## src/rtl/step_input_conditioner.sv

```systemverilog
// ---------------------------------------------------------------------------
// step_input_conditioner
//
// Front end for the Moore-automaton lab cores. It turns raw board inputs
// into a clean one-cycle step strobe (en) and a debounced data level (a).
//
//   raw btn_step --> 2-flop sync --> debounce --> press-edge --+
//                                                              +--> en --> step_cnt
//   raw sw_auto  --> 2-flop sync --> auto_on --> prescaler ----+
//   raw sw_a     --> 2-flop sync --> debounce --> a
//
// Ports:
//   clk       in   system clock
//   rst_n     in   asynchronous active-low reset
//   btn_step  in   raw step pushbutton, asynchronous, 1 = pressed
//   sw_a      in   raw data switch, asynchronous
//   sw_auto   in   raw auto-run switch, asynchronous, 1 = auto stepping
//   en        out  one-cycle step strobe to the automaton (registered)
//   a         out  debounced data level to the automaton (registered)
//   step_cnt  out  number of en pulses issued, wraps at 2^CNT_W
//   auto_on   out  synchronised sw_auto, for the status LED
//
// Parameters:
//   DEBOUNCE_CYCLES  consecutive disagreeing synchronised samples needed to
//                    accept a new level on btn_step / sw_a (>= 1)
//   AUTO_PERIOD      clk cycles between auto-mode step pulses (>= 2)
//   CNT_W            width of step_cnt
// ---------------------------------------------------------------------------
module step_input_conditioner #(
    parameter int DEBOUNCE_CYCLES = 4,
    parameter int AUTO_PERIOD     = 5,
    parameter int CNT_W           = 8
) (
    input  logic             clk,
    input  logic             rst_n,
    input  logic             btn_step,
    input  logic             sw_a,
    input  logic             sw_auto,
    output logic             en,
    output logic             a,
    output logic [CNT_W-1:0] step_cnt,
    output logic             auto_on
);

    // Bit positions inside the synchroniser vectors.
    localparam int IDX_BTN  = 0;
    localparam int IDX_DAT  = 1;
    localparam int IDX_AUTO = 2;

    localparam int                DB_W    = $clog2(DEBOUNCE_CYCLES + 1);
    localparam int                PS_W    = $clog2(AUTO_PERIOD);
    localparam logic [DB_W-1:0]   DB_LAST = DB_W'(DEBOUNCE_CYCLES - 1);
    localparam logic [PS_W-1:0]   PS_LAST = PS_W'(AUTO_PERIOD - 1);

    // Synchronisers for all three raw inputs: {sw_auto, sw_a, btn_step}.
    logic [2:0]            sync1;
    logic [2:0]            sync2;

    // Debouncers: index IDX_BTN for the button, IDX_DAT for the data switch.
    logic [1:0]            db_stable;
    logic [1:0][DB_W-1:0]  db_cnt;
    logic [1:0]            db_stable_nx;
    logic [1:0][DB_W-1:0]  db_cnt_nx;
    logic [1:0]            db_accept;

    logic [PS_W-1:0]       presc;
    logic [PS_W-1:0]       presc_nx;

    logic                  press;
    logic                  presc_wrap;
    logic                  manual_mode;
    logic                  auto_mode;
    logic                  en_nx;

    assign auto_on = sync2[IDX_AUTO];
    assign a       = db_stable[IDX_DAT];

    // -----------------------------------------------------------------------
    // Debounce next-state. A disagreement must persist for DEBOUNCE_CYCLES
    // consecutive samples; any agreeing sample restarts the count from 0.
    // -----------------------------------------------------------------------
    always_comb begin
        // NOTE: every combinational output gets a default before any branch,
        // so no path leaves it unassigned and no latch is inferred.
        db_stable_nx = db_stable;
        db_cnt_nx    = '0;
        db_accept    = '0;
        for (int i = 0; i < 2; i++) begin
            if (sync2[i] != db_stable[i]) begin
                if (db_cnt[i] == DB_LAST) begin
                    db_stable_nx[i] = sync2[i];
                    db_accept[i]    = 1'b1;
                end else begin
                    db_cnt_nx[i] = db_cnt[i] + 1'b1;
                end
            end
        end
    end

    // -----------------------------------------------------------------------
    // Step strobe generation.
    //
    // The press edge is taken from the debouncer's next state so that en is
    // set on the same edge at which the stable button level rises.
    //
    // Mode selection looks at both the current auto_on (sync2) and the value
    // it takes at this edge (sync1). A mode change at this edge therefore
    // suppresses both pulse sources: a press coinciding with auto_on rising
    // is dropped, and so is a prescaler wrap coinciding with auto_on falling.
    // -----------------------------------------------------------------------
    always_comb begin
        press       = db_accept[IDX_BTN] & sync2[IDX_BTN];
        presc_wrap  = (presc == PS_LAST);
        manual_mode = ~sync2[IDX_AUTO] & ~sync1[IDX_AUTO];
        auto_mode   =  sync2[IDX_AUTO] &  sync1[IDX_AUTO];

        // Prescaler is parked at 0 outside auto mode, so the first auto
        // pulse lands AUTO_PERIOD cycles after auto_on rises.
        presc_nx = '0;
        if (sync2[IDX_AUTO] && !presc_wrap) begin
            presc_nx = presc + 1'b1;
        end

        en_nx = (manual_mode & press) | (auto_mode & presc_wrap);
    end

    // -----------------------------------------------------------------------
    // State registers.
    // -----------------------------------------------------------------------
    always_ff @(posedge clk or negedge rst_n) begin
        // NOTE: sequential state uses non-blocking assignments so every flop
        // samples pre-edge values, e.g. sync2 takes the old sync1.
        if (!rst_n) begin
            sync1     <= '0;
            sync2     <= '0;
            db_stable <= '0;
            db_cnt    <= '0;
            presc     <= '0;
            en        <= 1'b0;
            step_cnt  <= '0;
        end else begin
            sync1     <= {sw_auto, sw_a, btn_step};
            sync2     <= sync1;
            db_stable <= db_stable_nx;
            db_cnt    <= db_cnt_nx;
            presc     <= presc_nx;
            en        <= en_nx;
            step_cnt  <= step_cnt + CNT_W'(en_nx);
        end
    end

endmodule

```

## config.mk

```make
export PLATFORM = ihp-sg13g2
export DESIGN_NAME = step_input_conditioner
export DESIGN_NICKNAME = d
export VERILOG_FILES = /design/src/rtl/step_input_conditioner.sv
export SDC_FILE = /design/constraint.sdc
export NUM_CORES = 1
export LEC_CHECK = 0
export ABC_CLOCK_PERIOD_IN_PS = 1100
export BUFFER_PORTS_ARGS = -buffer_cell sg13g2_buf_1
export CORE_AREA = 17 17 80 83
export DETAILED_ROUTE_END_ITERATION = 6
export DIE_AREA = 0 0 97 100
export PLACE_DENSITY = 0.74
export SLEW_MARGIN = 20
export SYNTH_ARGS = -nofsm -noshare
export SYNTH_HDL_FRONTEND = slang
export SYNTH_SLANG_ARGS = --single-unit
```

## constraint.sdc

```tcl
create_clock -name clk -period 1.1 [get_ports clk]
set_clock_uncertainty 0.2 [all_clocks]
set_input_delay 0.055 -clock clk [delete_from_list [all_inputs] [get_ports clk]]
set_output_delay 0.055 -clock clk [all_outputs]
set_load 0.02 [all_outputs]
```

## ihp-sg13g2_excerpts/config.mk

```make
# Excerpt of ihp-sg13g2/config.mk
# A value set with ?= is a default, which the design's own settings replace.
export DONT_USE_CELLS += \
sg13g2_lgcp_1 \
sg13g2_sighold \
sg13g2_slgcp_1 \
sg13g2_dfrbp_2
export IO_PLACER_V ?= Metal2
export IO_PLACER_H ?= Metal3
export CORE_MARGIN ?= 17.5
export PLACE_DENSITY ?= 0.65
export MIN_ROUTING_LAYER    ?= Metal2
export MAX_ROUTING_LAYER    ?= Metal5
```

## ihp-sg13g2_excerpts/tech.lef

```lef
# Excerpt of ihp-sg13g2/lef/sg13g2_tech.lef
LAYER Metal2
  TYPE ROUTING ;
  DIRECTION VERTICAL ;
  PITCH 0.48 ;
  WIDTH 0.20 ;
END Metal2
LAYER Metal3
  TYPE ROUTING ;
  DIRECTION HORIZONTAL ;
  PITCH 0.42 ;
  WIDTH 0.20 ;
END Metal3
LAYER Metal4
  TYPE ROUTING ;
  DIRECTION VERTICAL ;
  PITCH 0.48 ;
  WIDTH 0.20 ;
END Metal4
LAYER Metal5
  TYPE ROUTING ;
  DIRECTION HORIZONTAL ;
  PITCH 0.42 ;
  WIDTH 0.20 ;
END Metal5
# Excerpt of ihp-sg13g2/lef/sg13g2_stdcell.lef
SITE CoreSite
  CLASS CORE ;
  SIZE 0.48 BY 3.78 ;
END CoreSite
```

## ihp-sg13g2_excerpts/setRC.tcl

```tcl
# Excerpt of ihp-sg13g2/setRC.tcl
# Resistance in kohm and capacitance in pF, per um of wire. Final timing uses extracted values instead.
set_layer_rc -layer Metal2 -resistance 2.53519E-03 -capacitance 1.69121E-04
set_layer_rc -layer Metal3 -resistance 1.54329E-03 -capacitance 1.82832E-04
set_layer_rc -layer Metal4 -resistance 6.31424E-04 -capacitance 1.66454E-04
set_layer_rc -layer Metal5 -resistance 6.84051E-04 -capacitance 8.57431E-05
set_wire_rc -signal -resistance 2.07259E-03 -capacitance 1.73072E-04
set_wire_rc -clock -resistance 2.48603E-03 -capacitance 1.44812E-04
```

## ihp-sg13g2_excerpts/cells.lib

```liberty
/* Parts of the Liberty data used for synthesis and timing (excerpt, values as in the source). It
   holds, for a selection of cell families, the type with the most total area after synthesis of the
   first run. Some cells of the worst setup path after synthesis of the first run are included. Some
   of that path's arcs have their delay table, with only the index points near the path's slews and
   loads. Of an arc's conditions, only those that set its delay on the path are kept. Further tables
   are examples, with their first few index points only. Other cells, attributes and tables are
   omitted. */
/* ihp-sg13g2/lib/sg13g2_stdcell_typ_1p20V_25C.lib */
library (sg13g2_stdcell_typ_1p20V_25C) {
  delay_model : table_lookup;
  capacitive_load_unit (1,pf);
  leakage_power_unit : "1pW";
  time_unit : "1ns";
  voltage_unit : "1V";
  nom_temperature : 25;
  nom_voltage : 1.2;
  operating_conditions (sg13g2_stdcell_typ_1p20V_25C) {
    process : 1;
    temperature : 25;
    voltage : 1.2;
  }
  lu_table_template (TIMING_DELAY_7x7ds1) {
    variable_1 : input_net_transition;
    variable_2 : total_output_net_capacitance;
  }
  power_lut_template (passive_POWER_7x1ds1) {
    variable_1 : input_transition_time;
  }
  cell (sg13g2_dfrbpq_1) {
    area : 48.9888;
    cell_leakage_power : 510.516;
    pin (Q) {
      direction : "output";
      function : "IQ";
      timing () {
        related_pin : "CLK";
        timing_sense : non_unate;
        timing_type : rising_edge;
        cell_rise (TIMING_DELAY_7x7ds1) {
          index_1 ("0.0186, 0.0966, 0.174");
          index_2 ("0.001, 0.0234");
          values ( \
            "0.156312, 0.221556", \
            "0.193883, 0.259702", \
            "0.219552, 0.28525" \
          );
        }
      }
    }
    pin (CLK) {
      direction : "input";
      capacitance : 0.00276968;
      internal_power () {
        rise_power (passive_POWER_7x1ds1) {
          index_1 ("0.0186, 0.0966, 0.174");
          values ( \
            "0.0110468, 0.0106605, 0.0106869" \
          );
        }
      }
    }
    pin (D) {
      direction : "input";
      capacitance : 0.00141962;
    }
    pin (RESET_B) {
      direction : "input";
      capacitance : 0.00508666;
    }
    ff (IQ,IQN) {
      clear : "RESET_B'";
      clocked_on : "CLK";
      next_state : "D";
    }
  }
  cell (sg13g2_nand3b_1) {
    area : 12.7008;
    pin (Y) {
      direction : "output";
      function : "!(!A_N*B*C)";
      timing () {
        related_pin : "B";
        timing_sense : negative_unate;
        timing_type : combinational;
        cell_fall (TIMING_DELAY_7x7ds1) {
          index_1 ("0.0186, 0.0966");
          index_2 ("0.001, 0.0234");
          values ( \
            "0.0562315, 0.19242", \
            "0.0810279, 0.225939" \
          );
        }
      }
    }
    pin (A_N) {
      direction : "input";
      capacitance : 0.00222256;
    }
    pin (B) {
      direction : "input";
      capacitance : 0.00297309;
    }
    pin (C) {
      direction : "input";
      capacitance : 0.00298984;
    }
  }
  cell (sg13g2_nor4_2) {
    area : 21.7728;
    pin (Y) {
      direction : "output";
      function : "!(A+B+C+D)";
      timing () {
        related_pin : "D";
        timing_sense : negative_unate;
        timing_type : combinational;
        cell_rise (TIMING_DELAY_7x7ds1) {
          index_1 ("0.0966, 0.174");
          index_2 ("0.001, 0.0468");
          values ( \
            "0.0865372, 0.365531", \
            "0.10441, 0.392836" \
          );
        }
      }
    }
    pin (A) {
      direction : "input";
      capacitance : 0.00575888;
    }
    pin (B) {
      direction : "input";
      capacitance : 0.00571716;
    }
    pin (C) {
      direction : "input";
      capacitance : 0.00567206;
    }
    pin (D) {
      direction : "input";
      capacitance : 0.00553397;
    }
  }
  cell (sg13g2_o21ai_1) {
    area : 9.072;
    cell_leakage_power : 126.64;
    pin (Y) {
      direction : "output";
      function : "!((A1+A2)*B1)";
    }
    pin (A1) {
      direction : "input";
      capacitance : 0.00337155;
    }
    pin (A2) {
      direction : "input";
      capacitance : 0.0033406;
    }
    pin (B1) {
      direction : "input";
      capacitance : 0.00320963;
    }
  }
  cell (sg13g2_or2_1) {
    area : 9.072;
    pin (X) {
      direction : "output";
      function : "(A+B)";
      timing () {
        related_pin : "A";
        timing_sense : positive_unate;
        timing_type : combinational;
        cell_rise (TIMING_DELAY_7x7ds1) {
          index_1 ("0.0966, 0.174, 0.3294");
          index_2 ("0.001, 0.0234");
          values ( \
            "0.0935304, 0.160028", \
            "0.117497, 0.184864", \
            "0.152188, 0.221451" \
          );
        }
      }
    }
    pin (A) {
      direction : "input";
      capacitance : 0.00246875;
    }
    pin (B) {
      direction : "input";
      capacitance : 0.00229712;
    }
  }
  cell (sg13g2_xnor2_1) {
    area : 14.5152;
    cell_leakage_power : 194.767;
    pin (Y) {
      direction : "output";
      function : "!(A^B)";
    }
    pin (A) {
      direction : "input";
      capacitance : 0.00562179;
    }
    pin (B) {
      direction : "input";
      capacitance : 0.00508831;
    }
  }
  cell (sg13g2_xor2_1) {
    area : 14.5152;
    pin (X) {
      direction : "output";
      function : "(A^B)";
      timing () {
        related_pin : "B";
        timing_sense : positive_unate;
        timing_type : combinational;
        when : "!A";
        cell_rise (TIMING_DELAY_7x7ds1) {
          index_1 ("0.0186, 0.0966");
          index_2 ("0.001, 0.0234, 0.039");
          values ( \
            "0.0748588, 0.203347, 0.292217", \
            "0.106176, 0.236836, 0.326459" \
          );
        }
      }
    }
    pin (A) {
      direction : "input";
      capacitance : 0.00574527;
    }
    pin (B) {
      direction : "input";
      capacitance : 0.00513561;
    }
  }
}
```

# Use of the excerpt's cells after synthesis of the first run
# synth_cell_usage
cell,count,total_area_um2
dfrbpq_1,26,1273.7
xnor2_1,12,174.2
o21ai_1,7,63.5
nor4_2,1,21.8
xor2_1,1,14.5
nand3b_1,1,12.7
or2_1,1,9.1
other types (13),33,299.4
total,82,1868.8

# Slew, load and delay along the worst setup path after synthesis of the first run
# Ideal clock, no wire load.
# synth_path_start
path_type,reg2reg
launch_clock_arrival_ns,0.0000
# synth_path_arcs
cell,arc,edges,in_slew_ns,load_cap_pF,arc_delay_ns,t_out_ns
dfrbpq_1,CLK->Q,rise->rise,0.0000,0.0143,0.1860,0.1860
nand3b_1,B->Y,rise->fall,0.0682,0.0104,0.1311,0.3171
nor4_2,D->Y,fall->rise,0.1144,0.0267,0.2485,0.5656
or2_1,A->X,rise->rise,0.2852,0.0066,0.1596,0.7252
xor2_1,B->X,rise->rise,0.0456,0.0014,0.0881,0.8132
# synth_path_end
arrival_time_ns,0.8132
t_required_ns,0.7738
path_slack_ns,-0.0394

==> results by group, run 1 <==
Placed design
  • DPL Wire Length: 1.87 mm
  • Placer congestion estimate: 0.505
  • Placed Instances: 109
  • Buffers added on ports: 15

GRT
  • Largest net degree at the start of global routing: 9
  • First-pass GRT wire length: 4.49 mm
  • Grt ovf: 0
  • Vias in the first global route: 738
  • Initial antenna violation count: 0
  • GRT Total Usage: 4.30%

Clocking
  • Clock buffer depth: 2
  • Root Buffer: buf_2
  • Number of clock sinks: 26
  • Number of CTS-inserted buffers: 5
  • Worst-Skew Late Latency: 0.19 ns
  • CTS tree: built
  • Clock transition at path regs: 0.07 ns
  • H-tree Lvls: 2

Timing
  • Maximum clock frequency: 0.912 GHz
  • Slew Limit Headroom: 93.3%
  • Worst Tran Pin Value: 0.168 ns
  • Final hold slack: 0.00299 ns
  • Final Setup Violations: 0
  • Max-fanout violation count: 0
  • Final period util: 99.7%
  • Max Slew Vio Count: 0
  • Hold violation count in the final report: 0
  • Unrepaired setup endpoints after global routing: yes
  • Fin crit period: 1.10 ns

Synth
  • Synth warn: 1
  • Top cells by area, synth: dfrbpq_1 68%, xnor2_1 9.3%, o21ai_1 3.4%
  • Post-Synthesis Cells: 82
  • Ys flop type: dfrbpq_1
  • Mapped Nets: 87
  • Post-synthesis sequential area ratio: 68.2%
  • Synth unique cells: 20
  • FF+latch count, synth: 26
  • Most frequent cell after synthesis: dfrbpq_1
  • Cell taking the most area after synthesis: dfrbpq_1
  • Avg Inst Size Synth: 22.8 µm²
  • Top cells by count, synth: 26 x dfrbpq_1, 12 x xnor2_1, 8 x nor2_1
  • Post-synth top area share: 68.2%
  • Post-Syn Area: 1870 µm²

Final layout
  • Layout Utilization: 59.8%
  • Antenna Cells: 0
  • Synth-to-Final Area Change: 20.7%
  • Nets: 131
  • Final non-filler cell total: 126
  • Share of post-route cells with drive strength above 1: 9.52%

Power and ir drop
  • P_leak: 105 nW
  • Maximum vdd drop: 7.32 mV
  • Power per cell area: 967 nW/µm²
  • Total power: 2.18 mW

Setup path
  • Crit. End Element: flip-flop
  • CP required: 0.99 ns
  • Startpoint types: flip-flop
  • Crit Path Max Fanout: 2
  • Critical Path AT: 0.98 ns
  • Critical path class: flip-flop to flip-flop

Detailed routing
  • Vias per cell: 5.24
  • Final ANT Viol Nets: 0
  • Vias after detailed routing: 660
  • Avg WL per Cell: 20.0 µm
  • Iter 0 DRT Violations: 17
  • Initial DRT Pass Iterations: 4
  • Total Wirelength: 2.51 mm
  • Remaining DRCs: 0

Floorplanning
  • Die extent in x: 97 µm
  • Initial core utilization: 49.5%
  • Tap cell count: 0
  • I/O Pins: 16
  • Die Y: 100 µm
  • CORE AREA: 3770 µm²
  • Die area: 9700 µm²
  • Row cnt: 16

Run status
  • Outcome: completed

Flow run
  • # Max-Cap Violations: 0

Worst hold path
  • Min-delay worst type: flip-flop to flip-flop
==> worst max-delay path, stage by stage, from the launching register on <==
cell	delay, ns
dfrbpq_1	0.19
nand3b_1	0.13
buf_1	0.09
buf_1	0.06
buf_1	0.06
buf_1	0.06
buf_1	0.07
mux2_2	0.13
==> report_power, final <==
part	switching, mW	internal [mW]	total (mW)
clock	0.183	0.0969	0.280
combinational	0.168	0.173	0.341
sequential	0.0792	1.48	1.56
==> layer usage <==
layer   up-vias  track usage (%)  wire length (µm)
Metal2      276             11.9              1450
Metal5        -                0                 0
Metal4        0                0                13
Metal1      380                -                 -
Metal3        4             6.19              1050
==> path summary, 6_finish.rpt <==
kind / from / to / slack (ns) / depth (start not counted)
worst min-delay path: sync1[0] / sync2[0] / 0.003 / 0
worst max register to register: db_cnt[2] / db_stable[0] / 0.003 / 7
min in group asynchronous: rst_n / sync1[2] / 0.31 / 2
max in group asynchronous: rst_n / presc[0] / 0.16 / 3
worst max-delay path: db_cnt[2] / db_stable[0] / 0.003 / 7
worst min register to register: sync1[0] / sync2[0] / 0.003 / 0
==> logic make-up (layout without fill, tap and decap cells) <==
family	Yosys count	in the layout	synth area share, %
AOI/OAI and AO/OA	9	9	4.37
xor gates and xnor gates	13	13	10.1
buffers and inverters	4	48	1.26
DFF	26	26	68.2
muxes	2	2	2.04
and+or+nand+nor	28	28	14.1
==> placed cells by master, fill, tap and decap left out, drive strengths merged <==
master	instances
inv	5
nor3	4
o21ai	7
xor2	1
dlygate4sd3	4
dfrbpq	26
xnor2	12
mux2	2
nand3b	1
nor2	8
nand4	1
nor4	1
a21oi	2
and2	4
nand2	3
or2	1
buf	39
nor2b	2
and4	2
nand2b	1
==> cell type report <==
| type | instances | area (µm²) |
|---|---|---|
| Timing Repair Buffer | 38 | 332 |
| Clock inverter | 2 | 10.9 |
| Clock buffer | 5 | 45.4 |
| Inverter | 3 | 16.3 |
| Multi-Input combinational cell | 52 | 577 |
| Fill cell | 205 | 1520 |
| Sequential cell | 26 | 1270 |
==> state kept, by name, indices dropped and copies added, names as in the netlist <==
register	count
db_cnt	6
db_stable	2
en	1
presc	3
step_cnt	8
sync1	3
sync2	3
==> through the flow <==
step,setup WS [ns],cell area (µm²),setup TNS [ns]
global route,-0.0548,2260,-0.319
floorplan,-0.0394,1870,-0.179
detailed placement,-0.0156,2080,-0.0194
global placement,0.0104,2080,0
CTS,-0.00593,2240,-0.0111
finish,0.00340,2260,0
==> what timing repair did <==
item / CTS / global route
hold buffers: 4 / 0
hold endpoints to repair: 7 / 0
resized for setup: 1 / 1
setup buffers: 4 / 2
setup endpoints to repair: 8 / 8
pin swaps: 1 / 4
No activity file was read; power rests on OpenSTA's default activity.
==> run 2: changes to the inputs <==
ABC_CLOCK_PERIOD_IN_PS = 1200   (was 1100)
PLACE_DENSITY = 0.71   (was 0.74)
clock period = 1.2 ns   (was 1.1 ns; I/O delays follow)
==> run 2 against run 1 <==
Clock-buffer cell count is the same. Sequential power shrank 7%. Design area shrank 5.1%. Critical endpoint is now step_cnt[0]. Highest routed layer unchanged.
==> results by group, run 2 (synthesis gave the netlist of run 1 again) <==
Run status
  • Outcome: completed (unchanged)

Floorplanning
  • Initial core utilization: 49.5% (unchanged)
  • CORE AREA: 3770 µm² (unchanged)
  • I/O Pins: 16 (unchanged)
  • Die area: 9700 µm² (unchanged)
  • Die extent in x: 97 µm (unchanged)
  • Tap cell count: 0 (unchanged)
  • Die Y: 100 µm (unchanged)
  • Row cnt: 16 (unchanged)

Clocking
  • Root Buffer: buf_2 (unchanged)
  • Number of clock sinks: 26 (unchanged)
  • CTS tree: built (unchanged)
  • Worst-Skew Late Latency: 0.20 ns (was 0.19 ns)
  • Clock transition at path regs: 0.07 ns (about the same)
  • Number of CTS-inserted buffers: 5 (unchanged)
  • Clock buffer depth: 2 (unchanged)
  • H-tree Lvls: 2 (unchanged)

Timing
  • Max-fanout violation count: 0 (unchanged)
  • Worst Tran Pin Value: 0.211 ns (was 0.168 ns)
  • Slew Limit Headroom: 91.6% (was 93.3%)
  • Unrepaired setup endpoints after global routing: no (was yes)
  • Hold violation count in the final report: 0 (unchanged)
  • Fin crit period: 1.12 ns (was 1.10 ns)
  • Max Slew Vio Count: 0 (unchanged)
  • Setup_tns: 0 ns (unchanged)
  • Maximum clock frequency: 0.890 GHz (was 0.912 GHz)
  • Final Setup Violations: 0 (unchanged)
  • Final period util: 93.6% (was 99.7%)

Setup path
  • Max incr delay on CP: 0.25 ns (was 0.19 ns)
  • Worst reg2reg setup slack: 0.08 ns (was 0.003 ns)
  • Crit. End Element: flip-flop (unchanged)
  • Startpoint types: flip-flop (unchanged)
  • CP required: 1.08 ns (was 0.99 ns)
  • Critical path class: flip-flop to flip-flop (unchanged)
  • Critical Path AT: 1.00 ns (was 0.98 ns)
  • Worst R2R Start: presc[2] (was db_cnt[2])
  • Reg2Reg Depth: 4 (was 7)
  • Crit path cell chain: nor2b_2 > and4_2 > or2_1 > xor2_1 (was nand3b_1 > buf_1 > buf_1 > buf_1 > buf_1 > buf_1 > mux2_2)
  • CP max stage cell: and4_2 (was dfrbpq_1)
  • Critical Path Source: presc[2] (was db_cnt[2])
  • Crit Path Max Fanout: 8 (was 2)

Detailed routing
  • Initial DRT Pass Iterations: 4 (unchanged)
  • Iter 0 DRT Violations: 91 (was 17)
  • Final ANT Viol Nets: 0 (unchanged)
  • Remaining DRCs: 0 (unchanged)
  • Vias per cell: 5.80 (was 5.24)
  • Avg WL per Cell: 22.8 µm (was 20.0 µm)
  • Total Wirelength: 2.54 mm (was 2.51 mm)
  • Vias after detailed routing: 644 (was 660)

GRT
  • GRT Total Usage: 4.23% (was 4.30%)
  • Initial antenna violation count: 0 (unchanged)
  • Largest net degree at the start of global routing: 9 (unchanged)
  • First-pass GRT wire length: 4.17 mm (was 4.49 mm)
  • Vias in the first global route: 688 (was 738)
  • Grt ovf: 0 (unchanged)

Final layout
  • Share of post-route cells with drive strength above 1: 11.7% (was 9.52%)
  • Largest Register: step_cnt (unchanged)
  • Most frequent cells in the layout: 23 x dfrbpq_1, 18 x buf_1, 12 x xnor2_1 (was 31 x buf_1, 26 x dfrbpq_1, 12 x xnor2_1)
  • Antenna Cells: 0 (unchanged)
  • Commonest non-fill, non-tap cell in the layout: dfrbpq_1 (was buf_1)
  • Synth-to-Final Area Change: 14.5% (was 20.7%)
  • Max reg flops: 8 (unchanged)
  • Nets: 116 (was 131)
  • Final Cell Area: 2140 µm² (was 2260 µm²)
  • Largest registers: step_cnt x8, db_cnt x6 (unchanged)

Worst hold path
  • Min-delay src: sync1[1] (was sync1[0])
  • Min-delay worst type: flip-flop to flip-flop (unchanged)
  • Worst hold stages: 0 (unchanged)

Placed design
  • Placement Cell Area: 2010 µm² (was 2080 µm²)
  • DPL Wire Length: 1.85 mm (was 1.87 mm)
  • Buffers added on ports: 15 (unchanged)
  • Placer congestion estimate: 0.494 (was 0.505)

Flow run
  • # Max-Cap Violations: 0 (unchanged)

Power and ir drop
  • Power per cell area: 922 nW/µm² (was 967 nW/µm²)
  • Maximum vdd drop: 5.04 mV (was 7.32 mV)
  • P_leak: 113 nW (was 105 nW)
## run 2: final cells by class
class,count,area (µm²)
clock buffers,5,45.4
inverters,3,16.3
fillers,200,1630
flip-flops and latches,26,1280
clock inverters,2,10.9
repair buffers,23,210
multi-input cells,52,577
## run 2: final timing paths
check | end
setup / recovery | step_cnt[0]
hold / removal | sync2[1]
setup reg to reg | step_cnt[0]
hold reg to reg | sync2[1]
max in group asynchronous | sync1[1]
min in group asynchronous | en
## run 2: layer usage
| layer | global-route usage, % | wire [µm] | vias up |
|---|---|---|---|
| Metal2 | 11.0 | 1430 | 291 |
| Metal3 | 6.57 | 1100 | 2 |
| Metal1 | - | - | 351 |
| Metal4 | 0 | 5 | 0 |
| Metal5 | 0 | 0 | - |
## run 2: repair_timing
item,4_1_cts,5_1_grt
gates resized for setup,1,4
setup buffers,0,0
endpoints found under the setup margin,2,8
hold endpoints to repair,7,0
pin swaps,0,2
hold buffers,4,0
## run 2: metrics by stage
step / hold WS (ns) / worst slack [ns] / instances / utilization, % / power, mW
2_1_floorplan: -0.108 / 0.0606 / 82 / - / 1.63
3_3_place_gp: -0.0564 / 0.0237 / 100 / 53.2 / 1.71
3_5_place_dp: -0.0545 / 0.00677 / 100 / 53.2 / 1.72
4_1_cts: 0.00669 / 0.00980 / 111 / 56.4 / 1.98
5_1_grt: 0.0139 / 0.00567 / 111 / 56.7 / 2.05
6_report: 0.00442 / 0.0762 / 111 / 56.7 / 1.97
## run 2: power by group
part | total, mW | internal (mW) | switching [mW]
registers | 1.45 | 1.36 | 0.0911
logic | 0.257 | 0.127 | 0.130
clock network | 0.261 | 0.0889 | 0.172
total | 1.97 | 1.58 | 0.393
## run 2: critical path, delay by kind of cell (launching register included)
kind          cells  cell delay [ns]
xor+xnor          1             0.10
simple gates      3             0.49
flops             1             0.22
==> run 3: changes to the inputs <==
BUFFER_PORTS_ARGS = -buffer_cell sg13g2_buf_2   (was -buffer_cell sg13g2_buf_1)
RECOVER_POWER = 25   (was unset)
==> run 3 against run 2 <==
Utilization up 2.6 points. Design area up 4.6%. Die area unchanged. Total power up 1.5%. Clock power about the same. Global-route usage up 0.23 points. Combinational power up 13%. Worst hold slack better by 0.0023 ns.
==> results by group, run 3 (synthesis gave the netlist of run 1 again) <==
Run status
  • Outcome: completed (unchanged)

Detailed routing
  • Iter 0 DRT Violations: 50 (was 91)
  • Avg WL per Cell: 21.6 µm (was 22.8 µm)
  • Routed Metal4 length: 32 µm (was 5 µm)
  • Metal2 wire length: 1.44 mm (was 1.43 mm)
  • Final ANT Viol Nets: 0 (unchanged)
  • Vias after detailed routing: 677 (was 644)
  • Remaining DRCs: 0 (unchanged)
  • Total Wirelength: 2.61 mm (was 2.54 mm)
  • Initial DRT Pass Iterations: 4 (unchanged)
  • Metal3 wire length: 1.14 mm (was 1.10 mm)
  • Vias per cell: 5.60 (was 5.80)

Setup path
  • Max incr delay on CP: 0.24 ns (was 0.25 ns)
  • Critical Path Sink: step_cnt[4] (was step_cnt[0])
  • Reg2Reg Depth: 5 (was 4)
  • Critical Path Source: presc[2] (unchanged)
  • Critical Path Stages: 5 (was 4)
  • Worst reg2reg setup slack: 0.05 ns (was 0.08 ns)
  • Startpoint types: flip-flop (unchanged)
  • Crit. End Element: flip-flop (unchanged)
  • Critical path class: flip-flop to flip-flop (unchanged)
  • Crit path cell chain: nor2b_2 > and4_2 > buf_1 > o21ai_1 > xnor2_1 (was nor2b_2 > and4_2 > or2_1 > xor2_1)
  • Critical Path AT: 1.04 ns (was 1.00 ns)
  • Reg2reg end: step_cnt[4] (was step_cnt[0])
  • Worst R2R Start: presc[2] (unchanged)
  • CP top delay family: simple AND/OR/NAND/NOR gates (unchanged)
  • CP required: 1.09 ns (was 1.08 ns)
  • Buffers & Inverters on Critical Path: 1 (was 0)
  • Crit Path Max Fanout: 6 (was 8)
  • CP max stage cell: and4_2 (unchanged)

Floorplanning
  • Row cnt: 16 (unchanged)
  • Die Y: 100 µm (unchanged)
  • Initial core utilization: 49.5% (unchanged)
  • Tap cell count: 0 (unchanged)
  • Die extent in x: 97 µm (unchanged)
  • I/O Pins: 16 (unchanged)
  • CORE AREA: 3770 µm² (unchanged)
  • Die area: 9700 µm² (unchanged)

Final layout
  • Max reg flops: 8 (unchanged)
  • Most frequent cells in the layout: 23 x dfrbpq_1, 19 x buf_2, 14 x buf_1 (was 23 x dfrbpq_1, 18 x buf_1, 12 x xnor2_1)
  • Largest registers: step_cnt x8, db_cnt x6 (unchanged)
  • Synth-to-Final Area Change: 19.7% (was 14.5%)
  • Nets: 126 (was 116)
  • Share of post-route cells with drive strength above 1: 22.3% (was 11.7%)
  • Fill cells: 201 (was 200)
  • Commonest non-fill, non-tap cell in the layout: dfrbpq_1 (unchanged)
  • Final non-filler cell total: 121 (was 111)
  • Antenna Cells: 0 (unchanged)
  • Largest Register: step_cnt (unchanged)

Power and ir drop
  • Net Sw Power: 0.400 mW (was 0.393 mW)
  • P_leak: 107 nW (was 113 nW)
  • Clock network power share: 13.0% (was 13.2%)
  • Gate power share: 14.5% (was 13.0%)
  • Maximum vdd drop: 5.56 mV (was 5.04 mV)
  • Power per cell area: 894 nW/µm² (was 922 nW/µm²)
  • Seq pwr share: 72.5% (was 73.7%)
  • Sw Ratio: 20.0% (was 19.9%)
  • Cell internal pwr: 1.60 mW (was 1.58 mW)

Flow run
  • # Max-Cap Violations: 0 (unchanged)

Timing
  • Max Slew Vio Count: 0 (unchanged)
  • Slew Limit Headroom: 91.3% (was 91.6%)
  • Final Setup Violations: 0 (unchanged)
  • Max-fanout violation count: 0 (unchanged)
  • Hold violation count in the final report: 0 (unchanged)
  • PnR worst setup slack: 0.0496 ns (was 0.0762 ns)
  • Worst Tran Pin Value: 0.219 ns (was 0.211 ns)
  • Final period util: 95.9% (was 93.6%)
  • Fin crit period: 1.15 ns (was 1.12 ns)
  • Maximum clock frequency: 0.869 GHz (was 0.890 GHz)
  • Unrepaired setup endpoints after global routing: yes (was no)

GRT
  • Initial antenna violation count: 0 (unchanged)
  • Largest net degree at the start of global routing: 9 (unchanged)
  • Vias in the first global route: 679 (was 688)
  • GRT Total Usage: 4.47% (was 4.23%)
  • Grt ovf: 0 (unchanged)
  • First-pass GRT wire length: 4.41 mm (was 4.17 mm)

Clocking
  • Root Buffer: buf_2 (unchanged)
  • Number of CTS-inserted buffers: 5 (unchanged)
  • Number of clock sinks: 26 (unchanged)
  • Worst-Skew Late Latency: 0.20 ns (about the same)
  • Clock transition at path regs: 0.07 ns (about the same)
  • H-tree Lvls: 2 (unchanged)
  • Clock buffer depth: 2 (unchanged)
  • CTS tree: built (unchanged)

Placed design
  • Pre-CTS WS: -0.0128 ns (was 0.00677 ns)
  • Placed Instances: 103 (was 100)
  • Placer congestion estimate: 0.468 (was 0.494)
  • DPL Wire Length: 1.93 mm (was 1.85 mm)
  • Buffers added on ports: 15 (unchanged)

Worst hold path
  • Min-delay src: sync1[0] (was sync1[1])
  • Min-delay worst type: flip-flop to flip-flop (unchanged)
## run 3: changes by cell type in the layout (fill, tap and decap cells not counted), sizes merged
cell / previous run / this run
buf: 24 / 34
## run 3: area by class of cell
cell class / instances / area [µm²] / share of cell area (%)
Clock buffer: 5 / 45.4 / 2.03
Clock inverter: 2 / 10.9 / 0.487
Inverter: 3 / 16.3 / 0.730
Multi-Input combinational cell: 52 / 577 / 25.8
Sequential cell: 26 / 1280 / 57.2
Timing Repair Buffer: 33 / 308 / 13.8
## run 3: power groups by stage
stage	registers (mW)	clock network (mW)	logic, mW
after floorplan	1.49	0	0.142
after global placement	1.46	0	0.268
after detailed placement	1.47	0	0.276
after CTS	1.44	0.268	0.287
after global routing	1.47	0.304	0.316
final	1.45	0.260	0.291
## run 3: per-stage QoR
stage          utilization (%)  setup TNS (ns)  total power [mW]  hold WS [ns]  instance area [µm²]
2_1_floorplan                -               0              1.63        -0.108                 1870
3_3_place_gp              54.5               0              1.73       -0.0494                 2060
3_5_place_dp              54.5         -0.0128              1.74       -0.0491                 2060
4_1_cts                   57.7               0              2.00       0.00701                 2180
5_1_grt                   59.3         -0.0126              2.09       0.00914                 2240
6_report                  59.3               0              2.00       0.00670                 2240
## run 3: worst min path at each step
stage	slack (ns)	cells past startpoint	to
after CTS	0.007	0	sync2[1]
after floorplan	-0.11	0	sync1[0]
after global routing	0.009	0	sync2[0]
after detailed placement	-0.05	1	sync1[2]
final	0.007	0	sync2[0]
after global placement	-0.05	1	sync1[1]
## run 3: routing by layer
metal	up-vias	track usage (%)	part of all wire (%)
Metal1	369	-	-
Metal2	304	12.1	55
Metal3	4	6.57	44
Metal4	0	0	1.2
Metal5	-	0	0
## run 3: timing repair
action	4_1_cts	5_1_grt
hold buffers	4	0
setup endpoints to repair	1	8
gates resized for setup	1	4
hold endpoints to repair	8	0
setup buffers	0	7
pin swaps	1	3
